--- src/rtl/infrared_tx.sv ---
// Serial IR frame transmitter: sends {addr, cmd, ~cmd} MSB-first on E, framed by
// a low start bit, a high stop bit and an optional idle gap.
module infrared_tx #(
  parameter int BIT_CYCLES = 1,
  parameter int GAP_BITS   = 2
) (
  input  logic        clk,
  input  logic        reset,
  input  logic        start,
  input  logic [15:0] addr,
  input  logic [7:0]  cmd,
  output logic        ready,
  output logic        busy,
  output logic        done,
  output logic        E,
  output logic [2:0]  estado,
  output logic [5:0]  i_out,
  output logic [31:0] reg_E_out
);

  localparam int BW = (BIT_CYCLES > 1) ? $clog2(BIT_CYCLES) : 1;
  localparam int GW = (GAP_BITS > 1) ? $clog2(GAP_BITS) : 1;

  typedef enum logic [2:0] {
    ST_IDLE  = 3'd0,
    ST_START = 3'd1,
    ST_DATA  = 3'd2,
    ST_STOP  = 3'd3,
    ST_GAP   = 3'd4
  } state_t;

  state_t          state_r, state_s;
  logic [BW-1:0]   bcnt_r, bcnt_s;
  logic [GW-1:0]   gcnt_r, gcnt_s;
  logic [5:0]      idx_r, idx_s;
  logic [31:0]     frame_r, frame_s;
  logic            e_r, e_s;
  logic            done_r, done_s;
  logic            period_end_s;

  function automatic logic [31:0] build_frame(input logic [15:0] a, input logic [7:0] c);
    build_frame = {a, c, ~c};
  endfunction

  assign period_end_s = (bcnt_r == BW'(BIT_CYCLES - 1));

  // Next-state, counter and line-level decode; E is computed from the next state
  // so the registered line changes on the same edge as the state.
  always_comb begin
    state_s = state_r;
    bcnt_s  = period_end_s ? BW'(0) : bcnt_r + BW'(1);
    gcnt_s  = gcnt_r;
    idx_s   = idx_r;
    frame_s = frame_r;
    done_s  = 1'b0;
    case (state_r)
      ST_IDLE: begin
        bcnt_s = BW'(0);
        gcnt_s = GW'(0);
        idx_s  = 6'd0;
        if (start) begin
          frame_s = build_frame(addr, cmd);
          state_s = ST_START;
        end else begin
          state_s = ST_IDLE;
        end
      end
      ST_START: begin
        if (period_end_s) begin
          state_s = ST_DATA;
        end else begin
          state_s = ST_START;
        end
      end
      ST_DATA: begin
        if (period_end_s && (idx_r == 6'd31)) begin
          state_s = ST_STOP;
        end else if (period_end_s) begin
          idx_s = idx_r + 6'd1;
        end else begin
          idx_s = idx_r;
        end
      end
      ST_STOP: begin
        if (period_end_s) begin
          done_s = 1'b1;
          gcnt_s = GW'(0);
          if (GAP_BITS == 0) begin
            state_s = ST_IDLE;
            idx_s   = 6'd0;
          end else begin
            state_s = ST_GAP;
          end
        end else begin
          state_s = ST_STOP;
        end
      end
      ST_GAP: begin
        if (period_end_s && (gcnt_r == GW'(GAP_BITS - 1))) begin
          state_s = ST_IDLE;
          idx_s   = 6'd0;
        end else if (period_end_s) begin
          gcnt_s = gcnt_r + GW'(1);
        end else begin
          gcnt_s = gcnt_r;
        end
      end
      default: begin
        state_s = ST_IDLE;
        bcnt_s  = BW'(0);
        gcnt_s  = GW'(0);
        idx_s   = 6'd0;
      end
    endcase

    case (state_s)
      ST_START: e_s = 1'b0;
      ST_DATA:  e_s = frame_s[5'd31 - idx_s[4:0]];
      default:  e_s = 1'b1;
    endcase
  end

  // State, counters, frame and registered line; reset parks E high at once.
  always_ff @(posedge clk or posedge reset) begin
    if (reset) begin
      state_r <= ST_IDLE;
      bcnt_r  <= BW'(0);
      gcnt_r  <= GW'(0);
      idx_r   <= 6'd0;
      frame_r <= 32'd0;
      e_r     <= 1'b1;
      done_r  <= 1'b0;
    end else begin
      state_r <= state_s;
      bcnt_r  <= bcnt_s;
      gcnt_r  <= gcnt_s;
      idx_r   <= idx_s;
      frame_r <= frame_s;
      e_r     <= e_s;
      done_r  <= done_s;
    end
  end

  assign ready     = (state_r == ST_IDLE);
  assign busy      = (state_r != ST_IDLE);
  assign done      = done_r;
  assign E         = e_r;
  assign estado    = state_r;
  assign i_out     = idx_r;
  assign reg_E_out = frame_r;

endmodule

--- config.mk ---
export PLATFORM = ihp-sg13g2
export DESIGN_NAME = infrared_tx
export DESIGN_NICKNAME = d
export VERILOG_FILES = /design/src/rtl/infrared_tx.sv
export SDC_FILE = /design/constraint.sdc
export NUM_CORES = 1
export LEC_CHECK = 0
export BUFFER_PORTS_ARGS = -buffer_cell sg13g2_buf_2
export CAP_MARGIN = 5
export CORE_MARGIN = 24
export CORE_UTILIZATION = 50
export DETAILED_ROUTE_END_ITERATION = 8
export PLACE_DENSITY = 0.78
export SYNTH_ARGS = -nofsm -noshare
export SYNTH_HDL_FRONTEND = slang
export SYNTH_SLANG_ARGS = --single-unit
export TNS_END_PERCENT = 5
--- constraint.sdc ---
create_clock -name clk -period 3.95 [get_ports clk]
set_input_delay 0.79 -clock clk [delete_from_list [all_inputs] [get_ports clk]]
set_output_delay 0.79 -clock clk [all_outputs]
set_load 0.005 [all_outputs]
# Word level (Yosys, flattened, before mapping)
# Cells that the tools add are included.
# word_totals
in_bits	27
ff_bits	45
out_inout_bits	45
word_cells	62
# op_classes
bitwise	4
order_cmp	1
addsub	4
n_mux	23
eq_ne	13
reduce_logical	9
# op_table
operator	n
2-to-1 mux 32 bit	2
2-to-1 mux 6 bit	3
case mux 6 bit (3 select lines)	1
case mux 3 bit (5 select lines)	1
!= test 2 bit (second input constant)	6
equality test 3 x 2 -> 1 bit (second input constant)	3
2-to-1 mux 1 bit	9
2-to-1 mux 3 bit	3
inverter 8 bit	1
AND reduction 4 bit	2
adder 6 x 1 -> 6 bit (second input constant)	1
equality test 3 x 1 -> 1 bit (second input constant)	2
equality test 6 x 5 -> 1 bit (second input constant)	1
less-than comparator 5 x 6 -> 1 bit (second input constant)	1
binary-select mux 1 bit (select 5 bit)	1
subtractor 5 bit (first input constant)	1
OR reduction 2 bit	2
OR reduction 4 bit	1
equality test 3 bit (second input constant)	1
logical NOT 3 bit	1
inverter 1 bit	3
case mux 1 bit (3 select lines)	1
nonzero test 3 bit	1
adder 1 bit (second input constant)	2
3 further kinds	4

# Depth between registers and ports, before layout
# Gate-level depths: netlist of run 1.
# depth
depth_word	8
ltp_mapped	11
ltp_nobuf	9

# Worst setup path before layout of run 1
# No wires, ideal clock.
# synth_timing
path_type	input port to flip-flop
start	input start
end	register e_r, in the netlist E
stages	7
slack_ns	2.267
n_path_buf	1
t_required_ns	3.834
arrival_time_ns	1.567
setup_ns	0.116
cell_sequence	and2_1 buf_2 mux2_1 mux4_1 or2_1 a21oi_1 or4_1
# synth_between
elab_chain_cells	5
word_cells_on_any_way	9
cone_classes	eq/ne: 2; mux: 7
# synth_lines
element	line_no	rtl
from (decl)	9	input logic start,
2-to-1 mux 32 bit	61	if (start) begin
2-to-1 mux 32 bit	56	case (state_r)
via frame_s[24]	36	logic [31:0] frame_r, frame_s;
binary-select mux 1 bit (select 5 bit)	118	ST_DATA: e_s = frame_s[5'd31 - idx_s[4:0]];
2-to-1 mux 1 bit (implied by the code)	118	
case mux 1 bit (2 select lines)	116	case (state_s)
to (signal assigned)	139	e_r <= e_s;
to (decl)	37	logic e_r, e_s;
# The timed path passes the listed nets, and every way through them passes these cells. The select of a mux whose other input is x is not followed.
# A chain may end at the register's enable or synchronous reset.

# Final worst setup path of run 1
# layout_timing
start	register idx_r[0], in the netlist i_out[0]
end	register e_r, in the netlist E
# layout_between
elab_chain_cells	8
word_cells_on_any_way	15
cone_classes	add/sub: 2; eq/ne: 3; mux: 9; reduce/logical: 1
# layout_lines
element	line_no	rtl
from (decl)	35	logic [5:0] idx_r, idx_s;
from (signal assigned)	137	idx_r <= idx_s;
adder 6 x 1 -> 6 bit or equality test 6 x 5 -> 1 bit (tied branches)	79, 76	
2-to-1 mux 6 bit or logical AND 1 bit (tied branches)	78, 76	
2-to-1 mux 6 bit	76	if (period_end_s && (idx_r == 6'd31)) begin
case mux 6 bit (3 select lines)	56	
subtractor 5 bit	118	
binary-select mux 1 bit (select 5 bit)	118	
2-to-1 mux 1 bit (implied by the code)	118	
case mux 1 bit (2 select lines) (*)	116	
# Every way passes the cells marked *; elsewhere a longest branch is shown, timed or not. The select of a mux whose other input is x is not followed.

==> impl_metrics.yaml, run 1 <==
run_status:
  status: "finished, final reports clean"
logic_synthesis:
  synth-xor-area-share_pct: 0
  yosysTopAreaCell: "dfrbpq_1"
  synth.ff_latch_count: 44
  synthSimpleGateAreaFrac_pct: 15.8
  synth_compound_area_share_pct: 8.27
  syn_nets: 236
  synth_comb_area_leader: "multiplexers"
  muxShareOfSynthArea_pct: 17.0
  synthTopCellsByArea: "dfrbpq_1, mux2_1, o21ai_1"
  synth-seq-area-share_pct: 52.8
  synth_most_common_cell: "dfrbpq_1"
  synth_ff_type: "dfrbpq_1"
  synthTopCellsByCount: "dfrbpq_1, mux2_1, nand2_1, inv_1, o21ai_1"
  synth_cells: 209
  ys_types: 32
  syn_area_per_cell_um2: 19.5
  synth_top_area_share_pct: 52.8
  yosys_warnings: 1
  synth_area_um2: 4080
worst_hold_path:
  hp-class: "reg2reg"
cts:
  cts_buffers: 9
  post_cts_resize_count: 0
  cts_root_buffer: "buf_4"
  cts_buffer_depth: 2
  cts_setup_buffers: 0
  cts_max_level: 3
  clk_latency_ns: 0.23
  cts_sinks: 44
  clk_pin_slew_ns: 0.04
  cts_tree: "built"
  cts_hold_buffers: 0
timing:
  tightest_slew_ns: 0.353
  setup_tns_ns: 0
  hold_violations: 0
  drv_fanout: 0
  relSlewSlack_pct: 85.9
  fmax_ghz: 0.466
  fin_skew_ns: 0.00362
  period_minus_slack_ns: 2.15
  layout_setup_ws_ns: 1.80
  fin_crit_sh_pct: 54.4
  rsz0062_at_grt: "false"
  setup_viol: 0
  maxSlewViolCount: 0
grt:
  metal4_usage_pct: 0
  overflow: 0
  grt_pass1_vias: 1841
  grt_use_metal2_pct: 14.2
  antenna_found_initial: 0
  grtUsageTotal_pct: 5.78
  metal3_usage_pct: 9.47
  grt_pass1_wl_um: 12300
  grt.busiest_layer: "Metal2"
  grt_max_degree: 9
routing:
  dr_wl_metal4_um: 86
  wl_metal2_um: 4030
  via_count: 1737
  drc: 0
  vias_per_cell: 5.77
  wl_metal3_um: 3740
  drt_iter0_markers: 148
  dr.pass1.iters: 4
  routed_wl_um: 7850
  wire_per_inst_um: 26.1
  antenna_left: 0
place:
  dp_hpwl_um: 6470
  pre_cts_ws_ns: 1.83
  numPortBuffers: 71
  place_congestion: 0.522
cells_and_area:
  area_growth_pct: 18.8
  multiInputGateArea_um2: 1680
  nNetsFinal: 326
  num_antenna_cells: 0
  fill_cells: 403
  ff_latch_area_um2: 2160
  drive_gt1_share_pct: 28.2
power:
  power.density_nw_per_um2: 369
  leakage_uw: 0.217
  ir_drop_uv: 3610
floorplanning:
  die_x_um: 138
  num_io_pins: 72
  start_util_pct: 52.0
  die-area_um2: 19100
  die_h_um: 138
  tapCellCount: 0
  rows: 23
  floorplan.core_area_um2: 7850
job:
  drv_cap: 0
critical_path:
  endpoint_kind: "register"
  worstPathArrival_ns: 2.26
  path_max_fanout: 8
  worst_ep_required_time_ns: 4.06
  start_kind: "register"
  worstSetupPathType: "reg2reg"
  r2r_setup_slack_ns: 1.80
[sequential cells by signal, summed over array words and instances (netlist names)]
name / cells
done: 1
reg_E_out: 32
gcnt_r: 1
i_out: 6
E: 1
estado: 3
[cell type report]
| cell class | instances | share of cell area (%) |
|---|---|---|
| Sequential cell | 44 | 44.5 |
| Multi-Input combinational cell | 139 | 34.6 |
| Clock buffer | 9 | 2.70 |
| Inverter | 17 | 1.91 |
| Timing Repair Buffer | 88 | 15.8 |
| Clock inverter | 4 | 0.449 |
[path summary, 6_finish.rpt]
kind / start / endpoint / cells past startpoint
max in group asynchronous: reset / i_out[0]$_DFF_PP0_ / 5
min: reg_E_out[5]$_DFF_PP0_ / reg_E_out[5]$_DFF_PP0_ / 2
max reg2reg: i_out[0]$_DFF_PP0_ / E$_DFF_PP1_ / 10
min in group asynchronous: reset / reg_E_out[18]$_DFF_PP0_ / 2
min reg2reg: reg_E_out[5]$_DFF_PP0_ / reg_E_out[5]$_DFF_PP0_ / 2
max: i_out[0]$_DFF_PP0_ / E$_DFF_PP1_ / 10
[worst max-delay path, stage by stage, from the launching register on]
cell and delay, ns:
dfrbpq_1 0.20, buf_1 0.15, nand3_1 0.12, or4_1 0.30
nand3_1 0.20, buf_1 0.28, mux2_1 0.22, a221oi_1 0.18
a22oi_1 0.10, and4_1 0.12, or4_1 0.18
[routing by layer]
metal	part of all wire [%]	up-vias
Metal2	51	778
Metal5	0	-
Metal3	48	18
Metal1	-	941
Metal4	1.1	0
[where the power goes]
part	total (uW)	switching (uW)	internal [uW]
clock network	180	92.8	86.6
registers	948	83.5	865
logic	658	283	374
[logic make-up (layout without fill, tap and decap cells)]
kind of cell / Yosys count / count (layout)
mux: 35 / 35
compound gates: 35 / 35
simple gates: 69 / 69
flops: 44 / 44
buf+inv: 26 / 118
[cell usage in the layout (no fill, tap or decap), types with 2 or more instances in the layout]
master,instances
nor2_1,7
nor3_1,2
and3_1,3
and4_1,2
nor2b_1,5
mux2_1,32
buf_4,9
or4_1,3
dfrbpq_1,44
inv_1,21
nand2_1,19
nand2b_1,3
nor4_1,2
or2_1,3
buf_1,17
and2_1,8
buf_2,71
a22oi_1,3
a21oi_1,13
nand3_1,6
o21ai_1,16
mux4_1,3
[through the flow]
step / cells / power, uW / hold slack (ns) / instance area (um2) / util [%]
3_5_place_dp: 288 / 1630 / 0.290 / 4690 / 59.8
2_1_floorplan: 209 / 1410 / 0.273 / 4080 / -
6_report: 301 / 1790 / 0.300 / 4840 / 61.7
4_1_cts: 301 / 1810 / 0.304 / 4840 / 61.7
5_1_grt: 301 / 1910 / 0.319 / 4840 / 61.7
3_3_place_gp: 288 / 1620 / 0.283 / 4690 / 59.8
Power figures use the tool's default switching activity.
==> run 2: changes to the inputs <==
--- a/config.mk
+++ b/config.mk
@@ -8,9 +8,9 @@
 export BUFFER_PORTS_ARGS = -buffer_cell sg13g2_buf_2
 export CAP_MARGIN = 5
 export CORE_MARGIN = 24
-export CORE_UTILIZATION = 50
+export CORE_UTILIZATION = 47
 export DETAILED_ROUTE_END_ITERATION = 8
-export PLACE_DENSITY = 0.78
+export PLACE_DENSITY = 0.77
 export SYNTH_ARGS = -nofsm -noshare
 export SYNTH_HDL_FRONTEND = slang
 export SYNTH_SLANG_ARGS = --single-unit
==> constraint.sdc (replaced) <==
create_clock -name clk -period 1.8 [get_ports clk]
set_input_delay 0.36 -clock clk [delete_from_list [all_inputs] [get_ports clk]]
set_output_delay 0.36 -clock clk [all_outputs]
set_load 0.005 [all_outputs]
==> impl_metrics.yaml, run 2 (same netlist as run 1, synthesis figures left out) <==
run_status:
  status: "finished, final reports clean"
power:
  internal-power_uw: 2950
  p_sw_uw: 1050
  power_frac_seq_pct: 52.4
  leakage_uw: 0.228
  comb_power_share_pct: 37.5
  clockPowerShare_pct: 10.0
  switching_share_pct: 26.2
  p_total_uw: 4000
  power.density_nw_per_um2: 814
  ir_drop_uv: 7810
critical_path:
  crit_family: "simple AND/OR/NAND/NOR gates"
  crit_chain: "buf_1 > nor2b_1 > nand3_1 > nand3_1 > buf_1 > mux2_1 > a21oi_1 > a22oi_1 > and4_1 > or4_1"
  ff2ff_path_depth: 10
  cp.depth: 10
  path_max_fanout: 5
  worstPathArrival_ns: 1.75
  cp.buffers_inverters: 2
  endpoint_kind: "register"
  start_kind: "register"
  worstSetupPathType: "reg2reg"
  crit_slowest_cell: "dfrbpq_1"
  worst_ep_required_time_ns: 1.92
  cpPeakStageDelay_ns: 0.23
place:
  numPortBuffers: 71
  place_congestion: 0.525
  dp_cells: 294
  dp_hpwl_um: 6930
routing:
  vias_per_cell: 5.70
  via_count: 1751
  dr.pass1.iters: 4
  wire_per_inst_um: 27.2
  antenna_left: 0
  routed_wl_um: 8360
  drc: 0
  drt_iter0_markers: 88
cells_and_area:
  layout_common_cells: "buf_2, dfrbpq_1, mux2_1"
  drive_gt1_share_pct: 29.0
  nNetsFinal: 332
  num_antenna_cells: 0
  ff_latch_area_um2: 2160
  area_growth_pct: 20.5
  multiInputGateArea_um2: 1680
  largest_reg_flops: 32
  fill_cells: 419
  finalNonFillerCells: 307
  final_common_cell: "buf_2"
cts:
  cts_tree: "built"
  cts_sinks: 44
  clk_pin_slew_ns: 0.05
  clk_latency_ns: 0.23
  cts_root_buffer: "buf_4"
  cts_hold_buffers: 0
  cts_buffer_depth: 2
  cts_buffers: 9
  cts_max_level: 3
timing:
  setup_tns_ns: 0
  fin_crit_sh_pct: 91.0
  drv_fanout: 0
  period_minus_slack_ns: 1.64
  hold-worst-slack_ns: 0.278
  fmax_ghz: 0.610
  setup_viol: 0
  rsz0062_at_grt: "false"
  relSlewSlack_pct: 91.3
  fin_skew_ns: 0.00878
  tightest_slew_ns: 0.219
  maxSlewViolCount: 0
  hold_violations: 0
worst_hold_path:
  min_path_cells: 2
  hp-class: "in2reg"
grt:
  antenna_found_initial: 0
  grt_max_degree: 9
  metal4_usage_pct: 0
  overflow: 0
  grt_use_metal2_pct: 13.7
  grt_pass1_vias: 1890
  metal3_usage_pct: 10.3
  grt_pass1_wl_um: 12800
  grt.busiest_layer: "Metal2"
  grtUsageTotal_pct: 5.91
floorplanning:
  start_util_pct: 50.4
  die_x_um: 141
  floorplan.core_area_um2: 8100
  num_io_pins: 72
  die_h_um: 141
  rows: 23
  die-area_um2: 19900
  tapCellCount: 0
job:
  drv_cap: 0
run 2: per-layer routing:
layer,wire length [um],up-vias
Metal5,11,-
Metal4,140,2
Metal1,-,957
Metal2,4180,762
Metal3,4030,30
run 2: what timing repair did:
item	in CTS	in global routing
gates resized for setup	0	2
endpoints found under the setup margin	0	3
setup buffers	0	0
run 2: through the flow:
stage               setup slack [ns]  area [um2]  util (%)
CTS                            0.138        4910      60.7
floorplan                      0.188        4080         -
global route                  0.0198        4920      60.7
global placement               0.173        4760      58.8
finish                         0.162        4920      60.7
detailed placement             0.158        4760      58.8
run 2: power groups by stage:
stage               registers (uW)  clock network, uW  logic [uW]
finish                        2100                401        1500
global route                  2150                452        1660
CTS                           2110                411        1530
detailed placement            2130                  0        1520
global placement              2110                  0        1500
floorplan                     2080                  0        1000
run 2: final cells by class:
cell class | instances | share of cell area (%)
inverter | 17 | 1.92
multi-input combinational | 139 | 34.1
sequential | 44 | 43.9
timing repair buffer | 94 | 17.0
clock inverter | 4 | 0.443
clock buffer | 9 | 2.66
run 2: path summary, 6_finish.rpt:
| kind | startpoint | endpoint | slack, ns |
|---|---|---|---|
| setup / recovery | estado[1]$_DFF_PP0_ | E$_DFF_PP1_ | 0.16 |
| hold / removal | cmd[0] | reg_E_out[0]$_DFF_PP0_ | 0.28 |
| setup reg to reg | estado[1]$_DFF_PP0_ | E$_DFF_PP1_ | 0.16 |
| hold reg to reg | reg_E_out[5]$_DFF_PP0_ | reg_E_out[5]$_DFF_PP0_ | 0.30 |
| max in group asynchronous | reset | i_out[3]$_DFF_PP0_ | 0.84 |
| min in group asynchronous | reset | reg_E_out[17]$_DFF_PP0_ | 0.45 |
==> run 3: changes to the inputs <==
--- a/config.mk
+++ b/config.mk
@@ -10,7 +10,9 @@
 export CORE_MARGIN = 24
 export CORE_UTILIZATION = 47
 export DETAILED_ROUTE_END_ITERATION = 8
+export GPL_TIMING_DRIVEN = 0
 export PLACE_DENSITY = 0.77
+export SETUP_SLACK_MARGIN = 0.3
 export SYNTH_ARGS = -nofsm -noshare
 export SYNTH_HDL_FRONTEND = slang
 export SYNTH_SLANG_ARGS = --single-unit
==> impl_metrics.yaml, run 3 (same netlist as run 1, synthesis figures left out) <==
critical_path:
  path_max_fanout: 3
  worst_ep_required_time_ns: 1.92
  start_kind: "register"
  ff2ff_path_depth: 19
  cp_common_cell: "buf_2"
  r2r_setup_slack_ns: -0.06
  crit_chain: "buf_8 > nand3_1 > buf_1 > buf_2 > buf_1 > buf_1 > buf_2 > buf_2 > buf_2 > buf_2 > buf_2 > buf_1 > buf_1 > nor3_2 > a21oi_2 > nand2b_1 > nand2b_1 > o21ai_1 > or4_1"
  cpPeakStageDelay_ns: 0.21
  worstSetupPathType: "reg2reg"
  endpoint_kind: "register"
  reg2reg_from: "i_out[0]$_DFF_PP0_"
  worstPathArrival_ns: 1.98
  crit_slowest_cell: "dfrbpq_2"
  reg2reg_to: "E$_DFF_PP1_"
cts:
  cts_buffers: 9
  cts_max_level: 3
  cts_buffer_depth: 2
  clk_latency_ns: 0.23
  cts_tree: "built"
  cts_sinks: 44
  cts_root_buffer: "buf_4"
  clk_pin_slew_ns: 0.05
  cts_hold_buffers: 0
floorplanning:
  floorplan.core_area_um2: 8100
  die_x_um: 141
  tapCellCount: 0
  rows: 23
  die-area_um2: 19900
  num_io_pins: 72
  start_util_pct: 50.4
  die_h_um: 141
cells_and_area:
  nNetsFinal: 359
  largest_reg_flops: 32
  final_common_cell: "buf_2"
  ff_latch_area_um2: 2170
  layout_common_cells: "buf_2, dfrbpq_1, buf_1"
  area_growth_pct: 30.2
  multiInputGateArea_um2: 1700
  fill_cells: 424
  num_antenna_cells: 0
  drive_gt1_share_pct: 33.8
  postLayoutCellArea_um2: 5310
worst_hold_path:
  whs_endpoint: "reg_E_out[6]$_DFF_PP0_"
  hp-start: "cmd[6]"
  min_path_cells: 2
  hp-class: "in2reg"
place:
  pre_cts_ws_ns: -0.157
  place_congestion: 0.528
  dpl_cell_area_um2: 4850
  numPortBuffers: 71
  dp_hpwl_um: 7100
grt:
  overflow: 0
  grt_pass1_wl_um: 14100
  grtUsageTotal_pct: 6.51
  antenna_found_initial: 0
  grt_max_degree: 9
  grt_pass1_vias: 2100
timing:
  hold_violations: 0
  tightest_slew_ns: 0.238
  fin_crit_sh_pct: 103
  setup_viol: 1
  period_minus_slack_ns: 1.86
  setup_tns_ns: -0.0624
  rsz0062_at_grt: "true"
  layout_setup_ws_ns: -0.0624
  fmax_ghz: 0.537
  drv_fanout: 0
  relSlewSlack_pct: 90.5
  fin_skew_ns: 0.00684
  maxSlewViolCount: 0
power:
  ir_drop_uv: 12100
  leakage_uw: 0.207
  power.density_nw_per_um2: 802
routing:
  drc: 0
  antenna_left: 0
  routed_wl_um: 9510
  wire_per_inst_um: 28.2
  drt_iter0_markers: 172
  via_count: 1959
  vias_per_cell: 5.81
  dr.pass1.iters: 4
run_status:
  status: "finished, violations left"
  failed_checks: "negative setup slack"
job:
  drv_cap: 0
## run 3: how the worst max path moves through the flow
stage                              startpoint                   to
after CTS                 estado[0]$_DFF_PP0_          E$_DFF_PP1_
final                      i_out[0]$_DFF_PP0_          E$_DFF_PP1_
after global routing       i_out[0]$_DFF_PP0_          E$_DFF_PP1_
after global placement                  reset  estado[2]$_DFF_PP0_
after floorplan            i_out[3]$_DFF_PP0_          E$_DFF_PP1_
after detailed placement   i_out[0]$_DFF_PP0_          E$_DFF_PP1_
## run 3: cell type report
cell class                 instances  share of cell area [%]
inverter                          17                    1.74
buffer                             9                    2.94
sequential                        44                    40.8
clock inverter                     4                   0.410
multi-input combinational        139                    32.1
clock buffer                      12                    2.87
timing repair buffer             112                    19.2
## run 3: what timing repair did
item                                    in CTS  in global routing
setup buffers                               18                  7
endpoints found under the setup margin       9                 15
gates cloned                                 0                  0
pin swaps                                    5                  4
gates resized for setup                     13                 14
## run 3: report_power, final
group,internal [uW],switching [uW],total [uW]
Clock,209,227,437
Combinational,1010,725,1740
Sequential,1900,185,2090
## run 3: through the flow
stage	std cells	util (%)	total power [uW]	hold slack (ns)
after global placement	280	58.4	3650	0.284
after global routing	337	65.6	4510	0.258
after floorplan	209	-	3090	0.273
final	337	65.6	4260	0.269
after CTS	330	64.4	4250	0.260
after detailed placement	296	59.9	3730	0.293
## run 3: worst max-delay path: cells and delay by family, from the launching register on
family                 cells  cell delay [ns]
buffers and inverters     12             0.86
and+or+nand+nor            5             0.51
DFF                        1             0.21
AOI/OAI and AO/OA          2             0.15
## run 3: layer usage
layer / track usage (%) / vias up / wire length, um / share of wire, %
Metal5: 0 / - / 0 / 0
Metal4: 0.117 / 0 / 339 / 3.6
Metal3: 10.5 / 64 / 4260 / 45
Metal2: 16.0 / 881 / 4920 / 52
Metal1: - / 1014 / - / -
